$ cat config.mk
export PLATFORM = ihp-sg13g2
export DESIGN_NAME = spi_slave_regs
export DESIGN_NICKNAME = d
export VERILOG_FILES = /design/src/rtl/spi_slave_regs.sv
export SDC_FILE = /design/constraint.sdc
export NUM_CORES = 1
export LEC_CHECK = 0
export BUFFER_PORTS_ARGS = -buffer_cell sg13g2_buf_2
export CAP_MARGIN = 10
export CORE_MARGIN = 22
export CORE_UTILIZATION = 36
export CTS_BUF_LIST = sg13g2_buf_4
export CTS_CLUSTER_DIAMETER = 40
export CTS_CLUSTER_SIZE = 7
export DETAILED_ROUTE_END_ITERATION = 8
export PLACE_DENSITY = 0.56
export SLEW_MARGIN = 5
export SYNTH_ARGS = -nofsm -noshare
export SYNTH_HDL_FRONTEND = slang
export SYNTH_SLANG_ARGS = --single-unit
$ cat constraint.sdc
create_clock -name clk -period 2.7 [get_ports clk]
set_input_delay 0.135 -clock clk [delete_from_list [all_inputs] [get_ports clk]]
set_output_delay 0.135 -clock clk [all_outputs]
set_load 0.02 [all_outputs]
$ cat src/rtl/spi_slave_regs.sv
// SPI responder with an 8x8 register file, driven by 12-bit commands
// (write flag, address, data). SPI pins are oversampled on clk.
module spi_slave_regs #(
    parameter int CMD_WIDTH  = 12,
    parameter int ADDR_WIDTH = 3,
    parameter int READ_WIDTH = 8
) (
    input  logic                  clk,
    input  logic                  rst_n,
    input  logic                  sclk,
    input  logic                  cs,
    input  logic                  mosi,
    output logic                  miso,
    output logic                  wr_vld,
    output logic [ADDR_WIDTH-1:0] wr_addr,
    output logic [READ_WIDTH-1:0] wr_data,
    output logic                  rd_done,
    input  logic [ADDR_WIDTH-1:0] cfg_addr,
    output logic [READ_WIDTH-1:0] cfg_data
);

    localparam int NREGS = 2 ** ADDR_WIDTH;
    localparam int CNT_W = $clog2(CMD_WIDTH + 1);

    localparam logic [1:0] ST_IDLE = 2'd0;
    localparam logic [1:0] ST_CMD  = 2'd1;
    localparam logic [1:0] ST_RD   = 2'd2;
    localparam logic [1:0] ST_WAIT = 2'd3;

    logic [1:0]            r_sclk_sync;
    logic                  r_sclk_d;
    logic [1:0]            r_cs_sync;
    logic [1:0]            r_mosi_sync;
    logic [1:0]            r_sync_vld;
    logic [1:0]            r_state;
    logic                  r_armed;
    logic [CNT_W-1:0]      r_cnt;
    logic [CMD_WIDTH-2:0]  r_shreg;
    logic [READ_WIDTH-1:0] r_tx;
    logic [READ_WIDTH-1:0] r_regs [NREGS];
    logic                  r_miso;
    logic                  r_wr_vld;
    logic [ADDR_WIDTH-1:0] r_wr_addr;
    logic [READ_WIDTH-1:0] r_wr_data;
    logic                  r_rd_done;

    logic                  w_sclk_s;
    logic                  w_cs_s;
    logic                  w_mosi_s;
    logic                  w_rise;
    logic                  w_fall;
    logic [CMD_WIDTH-1:0]  w_cmd;
    logic                  w_wr_flag;
    logic [ADDR_WIDTH-1:0] w_addr;
    logic [READ_WIDTH-1:0] w_data;

    assign w_sclk_s  = r_sclk_sync[1];
    assign w_cs_s    = r_cs_sync[1];
    assign w_mosi_s  = r_mosi_sync[1];
    assign w_rise    = w_sclk_s & ~r_sclk_d;
    assign w_fall    = ~w_sclk_s & r_sclk_d;
    assign w_cmd     = {r_shreg, w_mosi_s};
    assign w_wr_flag = w_cmd[CMD_WIDTH-1];
    assign w_addr    = w_cmd[CMD_WIDTH-2 -: ADDR_WIDTH];
    assign w_data    = w_cmd[READ_WIDTH-1:0];

    assign miso     = r_miso;
    assign wr_vld   = r_wr_vld;
    assign wr_addr  = r_wr_addr;
    assign wr_data  = r_wr_data;
    assign rd_done  = r_rd_done;
    assign cfg_data = r_regs[cfg_addr];

    // Pin synchronisers; r_sync_vld marks when cs_s carries a real pin sample
    // rather than its reset value, so a frame live at reset release is not armed.
    always_ff @(posedge clk) begin
        if (!rst_n) begin
            r_sclk_sync <= 2'b00;
            r_sclk_d    <= 1'b0;
            r_cs_sync   <= 2'b11;
            r_mosi_sync <= 2'b00;
            r_sync_vld  <= 2'b00;
        end else begin
            r_sclk_sync <= {r_sclk_sync[0], sclk};
            r_sclk_d    <= r_sclk_sync[1];
            r_cs_sync   <= {r_cs_sync[0], cs};
            r_mosi_sync <= {r_mosi_sync[0], mosi};
            r_sync_vld  <= {r_sync_vld[0], 1'b1};
        end
    end

    // Frame FSM, register file, serial shifters and output pulses.
    always_ff @(posedge clk) begin
        if (!rst_n) begin
            r_state   <= ST_IDLE;
            r_armed   <= 1'b0;
            r_cnt     <= '0;
            r_shreg   <= '0;
            r_tx      <= '0;
            r_miso    <= 1'b0;
            r_wr_vld  <= 1'b0;
            r_wr_addr <= '0;
            r_wr_data <= '0;
            r_rd_done <= 1'b0;
            for (int i = 0; i < NREGS; i++) begin
                r_regs[i] <= '0;
            end
        end else begin
            r_wr_vld  <= 1'b0;
            r_rd_done <= 1'b0;
            if (w_cs_s && r_sync_vld[1]) begin
                r_armed <= 1'b1;
            end
            if (w_cs_s) begin
                r_state <= ST_IDLE;
                r_cnt   <= '0;
                r_miso  <= 1'b0;
            end else begin
                case (r_state)
                    ST_IDLE: begin
                        r_cnt  <= '0;
                        r_miso <= 1'b0;
                        if (r_armed) begin
                            r_state <= ST_CMD;
                        end
                    end
                    ST_CMD: begin
                        if (w_rise) begin
                            r_shreg <= w_cmd[CMD_WIDTH-2:0];
                            r_cnt   <= r_cnt + CNT_W'(1);
                            if (r_cnt == CNT_W'(CMD_WIDTH - 1)) begin
                                r_cnt <= '0;
                                if (w_wr_flag) begin
                                    r_regs[w_addr] <= w_data;
                                    r_wr_vld       <= 1'b1;
                                    r_wr_addr      <= w_addr;
                                    r_wr_data      <= w_data;
                                    r_state        <= ST_WAIT;
                                end else begin
                                    r_tx    <= r_regs[w_addr];
                                    r_state <= ST_RD;
                                end
                            end
                        end
                    end
                    ST_RD: begin
                        if (w_fall) begin
                            r_miso <= r_tx[READ_WIDTH-1];
                            r_tx   <= {r_tx[READ_WIDTH-2:0], 1'b0};
                        end
                        if (w_rise) begin
                            r_cnt <= r_cnt + CNT_W'(1);
                            if (r_cnt == CNT_W'(READ_WIDTH - 1)) begin
                                r_rd_done <= 1'b1;
                                r_state   <= ST_WAIT;
                            end
                        end
                    end
                    ST_WAIT: begin
                        r_miso <= 1'b0;
                    end
                    default: begin
                        r_state <= ST_IDLE;
                        r_miso  <= 1'b0;
                    end
                endcase
            end
        end
    end

endmodule

==> PnR_summary.wiki, run 1 <==
{| class="wikitable"
! Metric !! Value
|-
| Outcome || finished, violations left
|-
| Failing checks || max-fanout violations
|-
| Capture endpoint of the worst hold path || r_sync_vld[0]$_DFF_P_
|-
| Crit path top cell by count || sg13g2_buf_1
|-
| Core region area || 30400 µm²
|-
| Area growth from synthesis to layout || 16.9%
|-
| Placed Instance Area || 12000 µm²
|-
| Row cnt || 46
|-
| Count of final max-slew check failures || 0
|-
| Sequential cell area || 5680 µm²
|-
| Post-route clock skew || 0.0105 ns
|-
| Unrepaired setup endpoints after global routing || false
|-
| Initial core utilization || 36.3%
|-
| Share of the cycle needed by the critical path after routing || 64.8%
|-
| Internal power consumption || 3.04 mW
|-
| Total count of hold-check failures in the final report || 0
|-
| Critical Path AT || 2.01 ns
|-
| Number of design rule violations left after detail routing || 0
|-
| CTS sink cnt || 116
|-
| Floorplan die area || 47900 µm²
|-
| Synth Instances || 558
|-
| Combinational Power Share || 2.5%
|-
| Count of input and output buffers || 29
|-
| Average size of a mapped cell || 19.7 µm²
|-
| Final HPWL from detailed placement || 14900 µm
|-
| CTS Hold Bufs || 3
|-
| CP startpoint kind || flop
|-
| First drt pass iteration count || 4
|-
| Ranking of synthesized cells by area || sg13g2_dfrbpq_1 52%, sg13g2_mux2_1 17%, sg13g2_mux4_1 6.2%
|-
| Fin crit period || 1.75 ns
|-
| CP peak stage delay || 0.30 ns
|-
| Post-CTS setup buffer count || 0
|-
| Peak VDD IR || 2.60 mV
|-
| CP max stage cell || sg13g2_buf_1
|-
| Sw Pwr || 0.534 mW
|-
| GRT Util Overall || 6.06%
|-
| Final global-route overflow total || 0
|-
| Net total in the final layout || 759
|-
| Worst slew pin tran || 0.516 ns
|-
| Clock tree from TritonCTS || built
|-
| Post-synthesis sequential element count || 116
|-
| Register-to-register setup slack || 0.95 ns
|-
| Most used DFF post-synth || sg13g2_dfrbpq_1
|-
| Number of distinct library cell variants in the gate-level netlist after synthesis || 26
|-
| Switching Share || 14.9%
|-
| Source-to-sink clock delay at the later pin of the worst-skew pair || 0.39 ns
|-
| Overall power of the completed layout || 3.57 mW
|-
| Worst-case clock buffer depth || 3
|-
| Wire length of the first global-routing pass || 32800 µm
|-
| Max-cap viol count || 0
|-
| Worst Setup End Kind || flop
|-
| Largest net degree at the start of global routing || 17
|-
| Highest clock rate || 571 MHz
|-
| Most numerous cell in the Yosys netlist || sg13g2_dfrbpq_1
|-
| Setup crit start || r_state[1]$_SDFFE_PP0P_
|-
| Start of the worst register-to-register path || r_state[1]$_SDFFE_PP0P_
|-
| Crit path max-delay family || simple AND/OR/NAND/NOR gates
|-
| Area of combinational cells with multiple inputs || 4830 µm²
|-
| Top-level I/O count || 30
|-
| Total via count in the routed design || 4343
|-
| Final count of negative-setup-slack endpoints || 0
|-
| Top cell type's share of synthesized area || 51.6%
|-
| Floorplan die width || 219 µm
|-
| PwrDens || 278 nW/µm²
|-
| Maximum fanout encountered on the critical timing path || 8
|-
| Share of synthesized area occupied by flip-flops and latches || 51.6%
|-
| Number of levels in the clock H-tree || 5
|-
| 1st-iter DRT viols || 126
|-
| Count of cells along the worst register-to-register path || 7
|-
| Y dimension of the die || 219 µm
|-
| Total number of yosys warnings || 1
|-
| Buffering stage count on the worst path with inverters included || 2
|-
| Sequential group share of total power || 65.2%
|-
| Detail-routed via count per cell || 5.71
|-
| Vias in the first global route || 4775
|-
| Clock share of power || 32.3%
|-
| Critical path start-end classification || flop to flop
|-
| Rel. slew slack || 79.4%
|-
| Root buffer cell || sg13g2_buf_4
|-
| Final Util || 42.4%
|-
| Pins over their fanout limit || 1
|-
| Min-delay worst type || primary input to flop
|-
| Critical R2R Capture || r_regs[1][3]$_SDFFCE_PN0P_
|-
| Num tapcells || 0
|-
| Start point of the worst hold path || rst_n
|-
| Number of antenna violations at the first check in global routing || 0
|-
| Most instantiated cells after synthesis || 116 x sg13g2_dfrbpq_1, 102 x sg13g2_mux2_1, 72 x sg13g2_and2_1, 47 x sg13g2_nand2_1, 41 x sg13g2_buf_1
|-
| Fillers || 1829
|-
| Required time of the worst setup path || 2.96 ns
|-
| Biggest area consumer among synthesized cells || sg13g2_dfrbpq_1
|-
| Number of nets with antenna violations after detailed routing || 0
|-
| Non-Filler Cell Area, Final || 12900 µm²
|-
| Ordered cell list for the critical path || nand2b_1 -> nor3_2 -> nand3_1 -> buf_1 -> nor4_1 -> buf_1 -> mux2_1
|-
| Final routed wire length divided by cell count || 27.6 µm
|-
| Placer Congestion || 0.495
|-
| CTS Buf Count || 49
|-
| Ant diodes || 0
|-
| Routed WL || 21000 µm
|-
| LEAKAGE || 1150 nW
|-
| Clock slew seen by the registers of the worst setup and hold paths || 0.04 ns
|-
| Fraction of layout instances using a drive strength above 1 || 10.6%
|-
| Synth Cell Area || 11000 µm²
|-
| Worst hold path depth || 2
|-
| Number of gates resized after CTS || 0
|-
| Final total negative setup slack || 0 ns
|}
## worst register-to-register path: cells and delay by family (launching register included)
family	cells	stage delay, ns
DFF	1	0.20
muxes	1	0.23
buffers and inverters	2	0.50
and+or+nand+nor	4	0.70
## cells by family (layout without fill, tap and decap cells)
family | count (synthesis) | after routing | synth area share, %
and+or+nand+nor | 195 | 195 | 15.5
AOI/OAI and AO/OA | 59 | 59 | 5.30
buffers and inverters | 67 | 155 | 4.46
DFF | 116 | 116 | 51.6
muxes | 120 | 120 | 23.0
other | 1 | 116 | 0.0659
## power groups by stage
stage,logic (mW),registers (mW),clock network (mW)
finish,0.0909,2.33,1.15
global placement,0.0854,2.35,0
floorplan,0.0695,2.35,0
global route,0.100,2.33,1.27
detailed placement,0.0855,2.35,0
CTS,0.0882,2.33,1.18
## worst max path at each step
stage / slack, ns / to / depth (start not counted)
floorplan: 1.40 / cfg_data[1] / 4
global placement: 0.93 / r_regs[3][6]$_SDFFCE_PN0P_ / 9
detailed placement: 0.92 / r_regs[3][6]$_SDFFCE_PN0P_ / 9
CTS: 0.95 / r_regs[1][6]$_SDFFCE_PN0P_ / 7
global route: 0.82 / r_regs[1][6]$_SDFFCE_PN0P_ / 7
finish: 0.95 / r_regs[1][3]$_SDFFCE_PN0P_ / 7
## cell usage in the layout (no fill, tap or decap), types with 3 or more instances in the layout
cell type	netlist	routed
sg13g2_a21oi_1	29	29
sg13g2_a221oi_1	4	4
sg13g2_a22oi_1	15	15
sg13g2_and2_1	72	72
sg13g2_buf_1	41	48
sg13g2_buf_2	12	30
sg13g2_buf_4	1	49
sg13g2_dfrbpq_1	116	116
sg13g2_dlygate4sd3_1	0	3
sg13g2_inv_1	13	25
sg13g2_mux2_1	102	102
sg13g2_mux4_1	18	18
sg13g2_nand2_1	47	47
sg13g2_nand2b_1	19	19
sg13g2_nand3_1	17	17
sg13g2_nor2_1	11	11
sg13g2_nor2b_1	8	8
sg13g2_nor3_1	5	5
sg13g2_nor4_1	6	6
sg13g2_o21ai_1	11	11
sg13g2_or2_1	3	3
sg13g2_or4_1	3	3
sg13g2_tiehi	1	116
## sequential cells by signal, indices dropped and copies added, names as in the netlist, named ones only
register     count
r_tx             8
r_sclk_sync      2
r_state          2
r_mosi_sync      2
rd_done          1
wr_data          8
wr_addr          3
r_sclk_d         1
r_shreg         11
r_regs          64
r_cs_sync        2
r_sync_vld       2
wr_vld           1
r_cnt            4
r_armed          1
miso             1
## area by class of cell
| cell class | instances | share of cell area, % |
|---|---|---|
| Clock buffer | 49 | 5.53 |
| Clock inverter | 12 | 0.507 |
| Inverter | 13 | 0.550 |
| Multi-Input combinational cell | 374 | 37.5 |
| Sequential cell | 116 | 44.1 |
| Tie cell | 116 | 6.54 |
| Timing Repair Buffer | 81 | 5.20 |
## per-layer routing
| layer | wire [µm] | up-vias | global-route usage, % |
|---|---|---|---|
| Metal3 | 9620 | 69 | 10.2 |
| Metal1 | - | 2322 | - |
| Metal5 | 0 | - | 0 |
| Metal2 | 10800 | 1952 | 14.0 |
| Metal4 | 586 | 0 | 0.464 |
## metrics by stage
step                worst slack [ns]  std cells  hold slack (ns)
floorplan                       1.40        673            0.167
global placement               0.929        697            0.253
detailed placement             0.923        697            0.252
CTS                            0.946        761          0.00625
global route                   0.818        761          0.00284
finish                         0.949        761           0.0162
Power figures use the tool's default switching activity.
==> inputs of run 2 (changes only) <==
==> constraint.sdc (replaced) <==
create_clock -name clk -period 1.7 [get_ports clk]
set_input_delay 0.085 -clock clk [delete_from_list [all_inputs] [get_ports clk]]
set_output_delay 0.085 -clock clk [all_outputs]
set_load 0.02 [all_outputs]
==> run 2 against run 1 <==
The run still ends with max-fanout violations unresolved. Global-route usage decreased by 0.17 points. Core utilization increased by 0.26 points. Hold slack improved by 0.21 ns. Fmax increased by 23%. Wire length decreased by 2.7%. Final cell count increased by 1.1%. Power increased by 59%. First-iteration DRC count increased by 1.6%. Clock power increased by 61%. Non-clock buffer count increased by 8. Largest cell class unchanged.
==> PnR_summary.wiki, run 2 (synthesis results as in run 1) <==
{| class="wikitable"
! Metric !! Value
|-
| Outcome || finished, violations left
|-
| Failing checks || max-fanout violations
|-
| Start of the worst register-to-register path || r_state[0]$_SDFFE_PP0P_
|-
| 1st-iter DRT viols || 128 (+1.6%)
|-
| Post-route insts no fill || 769 (+1.1%)
|-
| Critical path start-end classification || flop to flop
|-
| Min-delay worst type || primary input to flop
|-
| Ordered cell list for the critical path || nand2b_1 -> nor3_2 -> nand3_1 -> buf_4 -> nor4_1 -> buf_1 -> mux2_1
|-
| Start point of the worst hold path || mosi
|-
| CP peak stage delay || 0.25 ns (-0.05 ns)
|-
| Peak VDD IR || 3.61 mV (+39%)
|-
| Total via count in the routed design || 4340 (-0.069%)
|-
| PwrDens || 440 nW/µm² (+58%)
|-
| CTS sink cnt || 116 (unchanged)
|-
| Number of design rule violations left after detail routing || 0 (unchanged)
|-
| Overall power of the completed layout || 5.70 mW (+59%)
|-
| Worst Setup End Kind || flop
|-
| Ant diodes || 0 (unchanged)
|-
| Area growth from synthesis to layout || 17.6%
|-
| Buffering stage count on the worst path with inverters included || 2 (unchanged)
|-
| Critical R2R Capture || r_regs[5][0]$_SDFFCE_PN0P_
|-
| Crit path max-delay family || simple AND/OR/NAND/NOR gates
|-
| Fraction of layout instances using a drive strength above 1 || 11.1% (+0.41 points)
|-
| Net total in the final layout || 767 (+1.1%)
|-
| Register ranked first by flip-flop count || r_regs
|-
| Routed WL || 20400 µm (-2.7%)
|-
| Max-cap viol count || 0 (unchanged)
|-
| Critical Path AT || 1.69 ns (-0.32 ns)
|-
| Floorplan die area || 47900 µm² (unchanged)
|-
| Root buffer cell || sg13g2_buf_4
|-
| Largest net degree at the start of global routing || 17 (unchanged)
|-
| Wire length of the first global-routing pass || 31900 µm (-2.8%)
|-
| Final total negative setup slack || 0 ns (unchanged)
|-
| GRT Util Overall || 5.89% (-0.17 points)
|-
| Num tapcells || 0 (unchanged)
|-
| Worst hold path depth || 3 (+1)
|-
| Pins over their fanout limit || 1 (unchanged)
|-
| Count of placed standard cells including taps || 703 (+0.86%)
|-
| Final routed wire length divided by cell count || 26.6 µm (-3.7%)
|-
| Top-level I/O count || 30 (unchanged)
|-
| Final HPWL from detailed placement || 14600 µm (-2.1%)
|-
| Rel. slew slack || 83.9% (+4.5 points)
|-
| Count of final max-slew check failures || 0 (unchanged)
|-
| Worst-case clock buffer depth || 3 (unchanged)
|-
| Register-to-register setup slack || 0.27 ns (-0.68 ns)
|-
| CP startpoint kind || flop
|-
| LEAKAGE || 1140 nW (-1.0%)
|-
| Row cnt || 46 (unchanged)
|-
| Final global-route overflow total || 0 (unchanged)
|-
| Commonest cells after routing, fill and taps aside || 116 x sg13g2_dfrbpq_1, 116 x sg13g2_tiehi, 102 x sg13g2_mux2_1, 72 x sg13g2_and2_1, 51 x sg13g2_buf_1
|-
| Core region area || 30400 µm² (unchanged)
|-
| Vias in the first global route || 4675 (-2.1%)
|-
| Count of cells along the worst register-to-register path || 7 (unchanged)
|-
| Final count of negative-setup-slack endpoints || 0 (unchanged)
|-
| Source-to-sink clock delay at the later pin of the worst-skew pair || 0.39 ns (about the same)
|-
| Required time of the worst setup path || 1.96 ns (-1.00 ns)
|-
| Number of nets with antenna violations after detailed routing || 0 (unchanged)
|-
| Number of antenna violations at the first check in global routing || 0 (unchanged)
|-
| CP max stage cell || sg13g2_buf_1
|-
| Clock tree from TritonCTS || built
|-
| First drt pass iteration count || 4 (unchanged)
|-
| Number of levels in the clock H-tree || 5 (unchanged)
|-
| Capture endpoint of the worst hold path || r_mosi_sync[0]$_SDFF_PN0_
|-
| Clock slew seen by the registers of the worst setup and hold paths || 0.04 ns (about the same)
|-
| Post-route clock skew || 0.0105 ns (-0.0000521 ns)
|-
| Fin crit period || 1.43 ns (-0.323 ns)
|-
| Y dimension of the die || 219 µm (unchanged)
|-
| Highest clock rate || 700 MHz (+23%)
|-
| Initial core utilization || 36.3% (unchanged)
|-
| Total count of hold-check failures in the final report || 0 (unchanged)
|-
| Maximum fanout encountered on the critical timing path || 8 (unchanged)
|-
| Count of input and output buffers || 29 (unchanged)
|-
| CTS Buf Count || 49 (unchanged)
|-
| Largest registers || r_regs x64, r_shreg x11
|-
| Worst slew pin tran || 0.404 ns (-0.112 ns)
|-
| Unrepaired setup endpoints after global routing || false
|-
| Flip-flop count of the largest register after layout || 64 (unchanged)
|-
| Floorplan die width || 219 µm (unchanged)
|-
| Detail-routed via count per cell || 5.64 (-1.1%)
|-
| Fillers || 1861 (+1.7%)
|-
| Share of the cycle needed by the critical path after routing || 84.0% (+19 points)
|-
| Placer Congestion || 0.494 (-0.10%)
|}
run 2: changes by cell type in the layout (fill, tap and decap cells not counted):
cell                  delta
sg13g2_buf_2             +3
sg13g2_buf_4             +1
sg13g2_dlygate4sd3_1     +1
sg13g2_buf_1             +3
run 2: final cells by class:
| type | instances | area (µm²) | share of cell area [%] |
|---|---|---|---|
| Inverter | 13 | 70.8 | 0.546 |
| Timing Repair Buffer | 89 | 749 | 5.79 |
| Tie cell | 116 | 842 | 6.50 |
| Multi-Input combinational cell | 374 | 4830 | 37.3 |
| Clock inverter | 12 | 65.3 | 0.504 |
| Sequential cell | 116 | 5680 | 43.9 |
| Clock buffer | 49 | 711 | 5.49 |
run 2: worst max-delay path by stage:
| stage | from | endpoint | cells past startpoint |
|---|---|---|---|
| 2_1_floorplan | r_sclk_d$_SDFF_PN0_ | r_regs[2][0]$_SDFFCE_PN0P_ | 7 |
| 3_3_place_gp | r_cnt[0]$_SDFFE_PP0P_ | r_regs[5][2]$_SDFFCE_PN0P_ | 6 |
| 3_5_place_dp | r_cnt[0]$_SDFFE_PP0P_ | r_regs[6][5]$_SDFFCE_PN0P_ | 5 |
| 4_1_cts | r_cnt[0]$_SDFFE_PP0P_ | r_regs[6][5]$_SDFFCE_PN0P_ | 5 |
| 5_1_grt | r_cnt[0]$_SDFFE_PP0P_ | r_regs[0][4]$_SDFFCE_PN0P_ | 7 |
| 6_report | r_state[0]$_SDFFE_PP0P_ | r_regs[5][0]$_SDFFCE_PN0P_ | 7 |
run 2: per-layer routing:
layer	wire, µm	global-route usage [%]	vias to the layer above
Metal2	10600	14.0	1943
Metal3	9370	9.88	57
Metal4	422	0.111	4
Metal5	9	0	-
Metal1	-	-	2336
run 2: where the power goes:
group / total [mW] / switching, mW / internal [mW]
logic: 0.145 / 0.0808 / 0.0643
registers: 3.70 / 0.00345 / 3.69
clock network: 1.85 / 0.783 / 1.07
total: 5.70 / 0.867 / 4.83
run 2: repair_timing:
action | CTS | global route
hold buffers | 4 | 0
endpoints found under the hold margin | 6 | 0
setup buffers | 0 | 1
resized for setup | 0 | 0
setup endpoints to repair | 0 | 8
run 2: worst register-to-register path, delay by kind of cell (launching register included):
family	cells	stage delay, ns
multiplexers	1	0.21
flip-flops	1	0.22
buffers and inverters	2	0.36
AND/OR/NAND/NOR	4	0.51
run 2: per-stage QoR:
stage	cell area [µm²]	worst slack (ns)	hold slack, ns	util, %
2_1_floorplan	11800	0.475	0.117	-
3_3_place_gp	12100	0.185	0.241	39.8
3_5_place_dp	12100	0.165	0.243	39.8
4_1_cts	12900	0.153	0.208	42.6
5_1_grt	13000	0.118	0.191	42.6
6_report	13000	0.272	0.231	42.6
==> inputs of run 3 (changes only) <==
==> constraint.sdc (replaced) <==
create_clock -name clk -period 1.4 [get_ports clk]
set_input_delay 0.07 -clock clk [delete_from_list [all_inputs] [get_ports clk]]
set_output_delay 0.07 -clock clk [all_outputs]
set_load 0.02 [all_outputs]
==> run 3 against run 2 <==
The run still ends with max-fanout violations unresolved. Setup slack worse by 0.19 ns. Sequential share of layout area is 0.87 points lower. Global-route usage is 0.19 points higher. Wire length is 2.5% higher. Core utilization is 0.88 points higher. Die area stayed put. Via count is 2.4% higher. Critical endpoint is now r_regs[5][3]$_SDFFCE_PN0P_. Largest power group unchanged. Highest routed layer is now Metal4.
==> PnR_summary.wiki, run 3 (synthesis results as in run 1) <==
{| class="wikitable"
! Metric !! Value
|-
| Buffering stage count on the worst path with inverters included || 2 (unchanged)
|-
| Final global-route overflow total || 0 (unchanged)
|-
| Largest registers || r_regs x64, r_shreg x11
|-
| Number of design rule violations left after detail routing || 0 (unchanged)
|-
| CTS sink cnt || 116 (unchanged)
|-
| Start point of the worst hold path || mosi
|-
| Source-to-sink clock delay at the later pin of the worst-skew pair || 0.40 ns (about the same)
|-
| Top-level I/O count || 30 (unchanged)
|-
| Highest Signal Layer || Metal4
|-
| Count of placed standard cells including taps || 718 (+2.1%)
|-
| Worst setup slack after placement || -0.118 ns (-0.283 ns)
|-
| Peak VDD IR || 12.5 mV (+250%)
|-
| Area growth from synthesis to layout || 20.0%
|-
| Initial core utilization || 36.3% (unchanged)
|-
| Highest clock rate || 760 MHz (+8.5%)
|-
| Post-route clock skew || 0.0120 ns (+0.00157 ns)
|-
| CP startpoint kind || flop
|-
| Row cnt || 46 (unchanged)
|-
| Worst hold path depth || 3 (unchanged)
|-
| Commonest cells after routing, fill and taps aside || 116 x sg13g2_tiehi, 115 x sg13g2_dfrbpq_1, 102 x sg13g2_mux2_1, 72 x sg13g2_and2_1, 58 x sg13g2_buf_4
|-
| Rel. slew slack || 90.0% (+6.1 points)
|-
| Crit path max-delay family || simple AND/OR/NAND/NOR gates
|-
| Count of final max-slew check failures || 0 (unchanged)
|-
| Total via count in the routed design || 4445 (+2.4%)
|-
| Crit path top cell by count || sg13g2_buf_4
|-
| CP max stage cell || sg13g2_buf_4
|-
| Y dimension of the die || 219 µm (unchanged)
|-
| Critical Path AT || 1.58 ns (-0.11 ns)
|-
| Post-route insts no fill || 785 (+2.1%)
|-
| Floorplan die area || 47900 µm² (unchanged)
|-
| Required time of the worst setup path || 1.67 ns (-0.29 ns)
|-
| 1st-iter DRT viols || 149 (+16%)
|-
| Largest net degree at the start of global routing || 17 (unchanged)
|-
| Core region area || 30400 µm² (unchanged)
|-
| Critical R2R Capture || r_regs[5][3]$_SDFFCE_PN0P_
|-
| Failing checks || max-fanout violations
|-
| Fin crit period || 1.32 ns (-0.112 ns)
|-
| Vias in the first global route || 4801 (+2.7%)
|-
| Worst Setup End Kind || flop
|-
| Minimum setup slack in the final design || 0.0842 ns (-0.188 ns)
|-
| Num tapcells || 0 (unchanged)
|-
| Number of nets with antenna violations after detailed routing || 0 (unchanged)
|-
| Clock slew seen by the registers of the worst setup and hold paths || 0.04 ns (about the same)
|-
| Min-delay worst type || primary input to flop
|-
| First drt pass iteration count || 4 (unchanged)
|-
| Sum of Metal4 wire segment lengths after detailed routing || 368 µm (-13%)
|-
| Worst slew pin tran || 0.252 ns (-0.152 ns)
|-
| CP peak stage delay || 0.21 ns (-0.04 ns)
|-
| Ant diodes || 0 (unchanged)
|-
| Final count of negative-setup-slack endpoints || 0 (unchanged)
|-
| Register-to-register setup slack || 0.08 ns (-0.19 ns)
|-
| Count of cells along the worst register-to-register path || 7 (unchanged)
|-
| Fraction of layout instances using a drive strength above 1 || 13.0% (+1.9 points)
|-
| Detail-routed via count per cell || 5.66 (+0.33%)
|-
| Critical path start-end classification || flop to flop
|-
| Register ranked first by flip-flop count || r_regs
|-
| Maximum fanout encountered on the critical timing path || 8 (unchanged)
|-
| Pins over their fanout limit || 1 (unchanged)
|-
| Routed WL || 20900 µm (+2.5%)
|-
| Most common cell after layout, fill and taps aside || sg13g2_tiehi
|-
| GRT Util Overall || 6.08% (+0.19 points)
|-
| Start of the worst register-to-register path || r_sclk_d$_SDFF_PN0_
|-
| Number of levels in the clock H-tree || 5 (unchanged)
|-
| Number of antenna violations at the first check in global routing || 0 (unchanged)
|-
| Outcome || finished, violations left
|-
| PwrDens || 525 nW/µm² (+19%)
|-
| Worst-case clock buffer depth || 3 (unchanged)
|-
| Capture endpoint of the worst hold path || r_mosi_sync[0]$_SDFF_PN0_
|-
| Ordered cell list for the critical path || nand2b_2 -> nor3_2 -> nand3_1 -> buf_4 -> nor4_1 -> buf_4 -> mux2_1
|-
| Final HPWL from detailed placement || 15300 µm (+4.5%)
|-
| Post-route Metal2 wirelength || 10900 µm (+2.4%)
|-
| Total count of hold-check failures in the final report || 0 (unchanged)
|-
| Placer Congestion || 0.496 (+0.42%)
|-
| CTS Buf Count || 49 (unchanged)
|-
| Wire length of the first global-routing pass || 32700 µm (+2.7%)
|-
| Final total negative setup slack || 0 ns (unchanged)
|-
| Unrepaired setup endpoints after global routing || false
|-
| Floorplan die width || 219 µm (unchanged)
|-
| Clock tree from TritonCTS || built
|-
| Share of the cycle needed by the critical path after routing || 94.0% (+10 points)
|-
| Max-cap viol count || 0 (unchanged)
|-
| Net total in the final layout || 783 (+2.1%)
|-
| Count of input and output buffers || 29 (unchanged)
|-
| Overall power of the completed layout || 6.94 mW (+22%)
|-
| Final routed wire length divided by cell count || 26.7 µm (+0.36%)
|-
| WL Metal3 || 9690 µm (+3.3%)
|-
| Flip-flop count of the largest register after layout || 64 (unchanged)
|-
| LEAKAGE || 1130 nW (-0.31%)
|-
| Root buffer cell || sg13g2_buf_4
|}
## run 3: worst min-delay path, cell delays in order
cell and delay, ns:
sg13g2_dlygate4sd3_1 0.36, sg13g2_buf_2 0.07, sg13g2_and2_1 0.06
## run 3: per-layer routing
| metal | global-route usage, % | vias to the layer above |
|---|---|---|
| Metal1 | - | 2371 |
| Metal2 | 14.6 | 2022 |
| Metal3 | 10.2 | 52 |
| Metal4 | 0.0186 | 0 |
| Metal5 | 0 | - |
## run 3: worst max-delay path by stage
stage          slack (ns)                          to  cells past startpoint                     from
4_1_cts            -0.004  r_regs[6][3]$_SDFFCE_PN0P_                      8  r_state[0]$_SDFFE_PP0P_
5_1_grt             0.007  r_regs[6][0]$_SDFFCE_PN0P_                      8    r_cnt[0]$_SDFFE_PP0P_
6_report             0.08  r_regs[5][3]$_SDFFCE_PN0P_                      7      r_sclk_d$_SDFF_PN0_
2_1_floorplan        0.17  r_regs[2][1]$_SDFFCE_PN0P_                      7      r_sclk_d$_SDFF_PN0_
3_5_place_dp        -0.12  r_regs[1][2]$_SDFFCE_PN0P_                      7  r_state[0]$_SDFFE_PP0P_
3_3_place_gp        -0.04  r_regs[1][2]$_SDFFCE_PN0P_                      7  r_state[0]$_SDFFE_PP0P_
## run 3: area by class of cell
class	count	area, µm²
clock buffers	49	711
clock inverters	12	65.3
fillers	1831	17200
inverters	13	70.8
multi-input cells	374	4850
flip-flops and latches	116	5680
tie cells	116	842
repair buffers	105	992
## run 3: power by group
part,switching (mW),internal (mW)
Clock,0.966,1.30
Combinational,0.0997,0.0804
Sequential,0.00383,4.49
Total,1.07,5.86
## run 3: through the flow
| step | hold WS, ns | util (%) | area [µm²] |
|---|---|---|---|
| 2_1_floorplan | 0.102 | - | 11800 |
| 3_3_place_gp | 0.226 | 40.4 | 12300 |
| 3_5_place_dp | 0.226 | 40.4 | 12300 |
| 4_1_cts | 0.190 | 43.3 | 13200 |
| 5_1_grt | 0.167 | 43.5 | 13200 |
| 6_report | 0.208 | 43.5 | 13200 |
## run 3: what timing repair did
item                                    4_1_cts  5_1_grt
endpoints found under the setup margin       11       69
setup buffers                                 0        2
gates resized for setup                       5        8
endpoints found under the hold margin         4        0
hold buffers                                  4        0
pin swaps                                     0        1
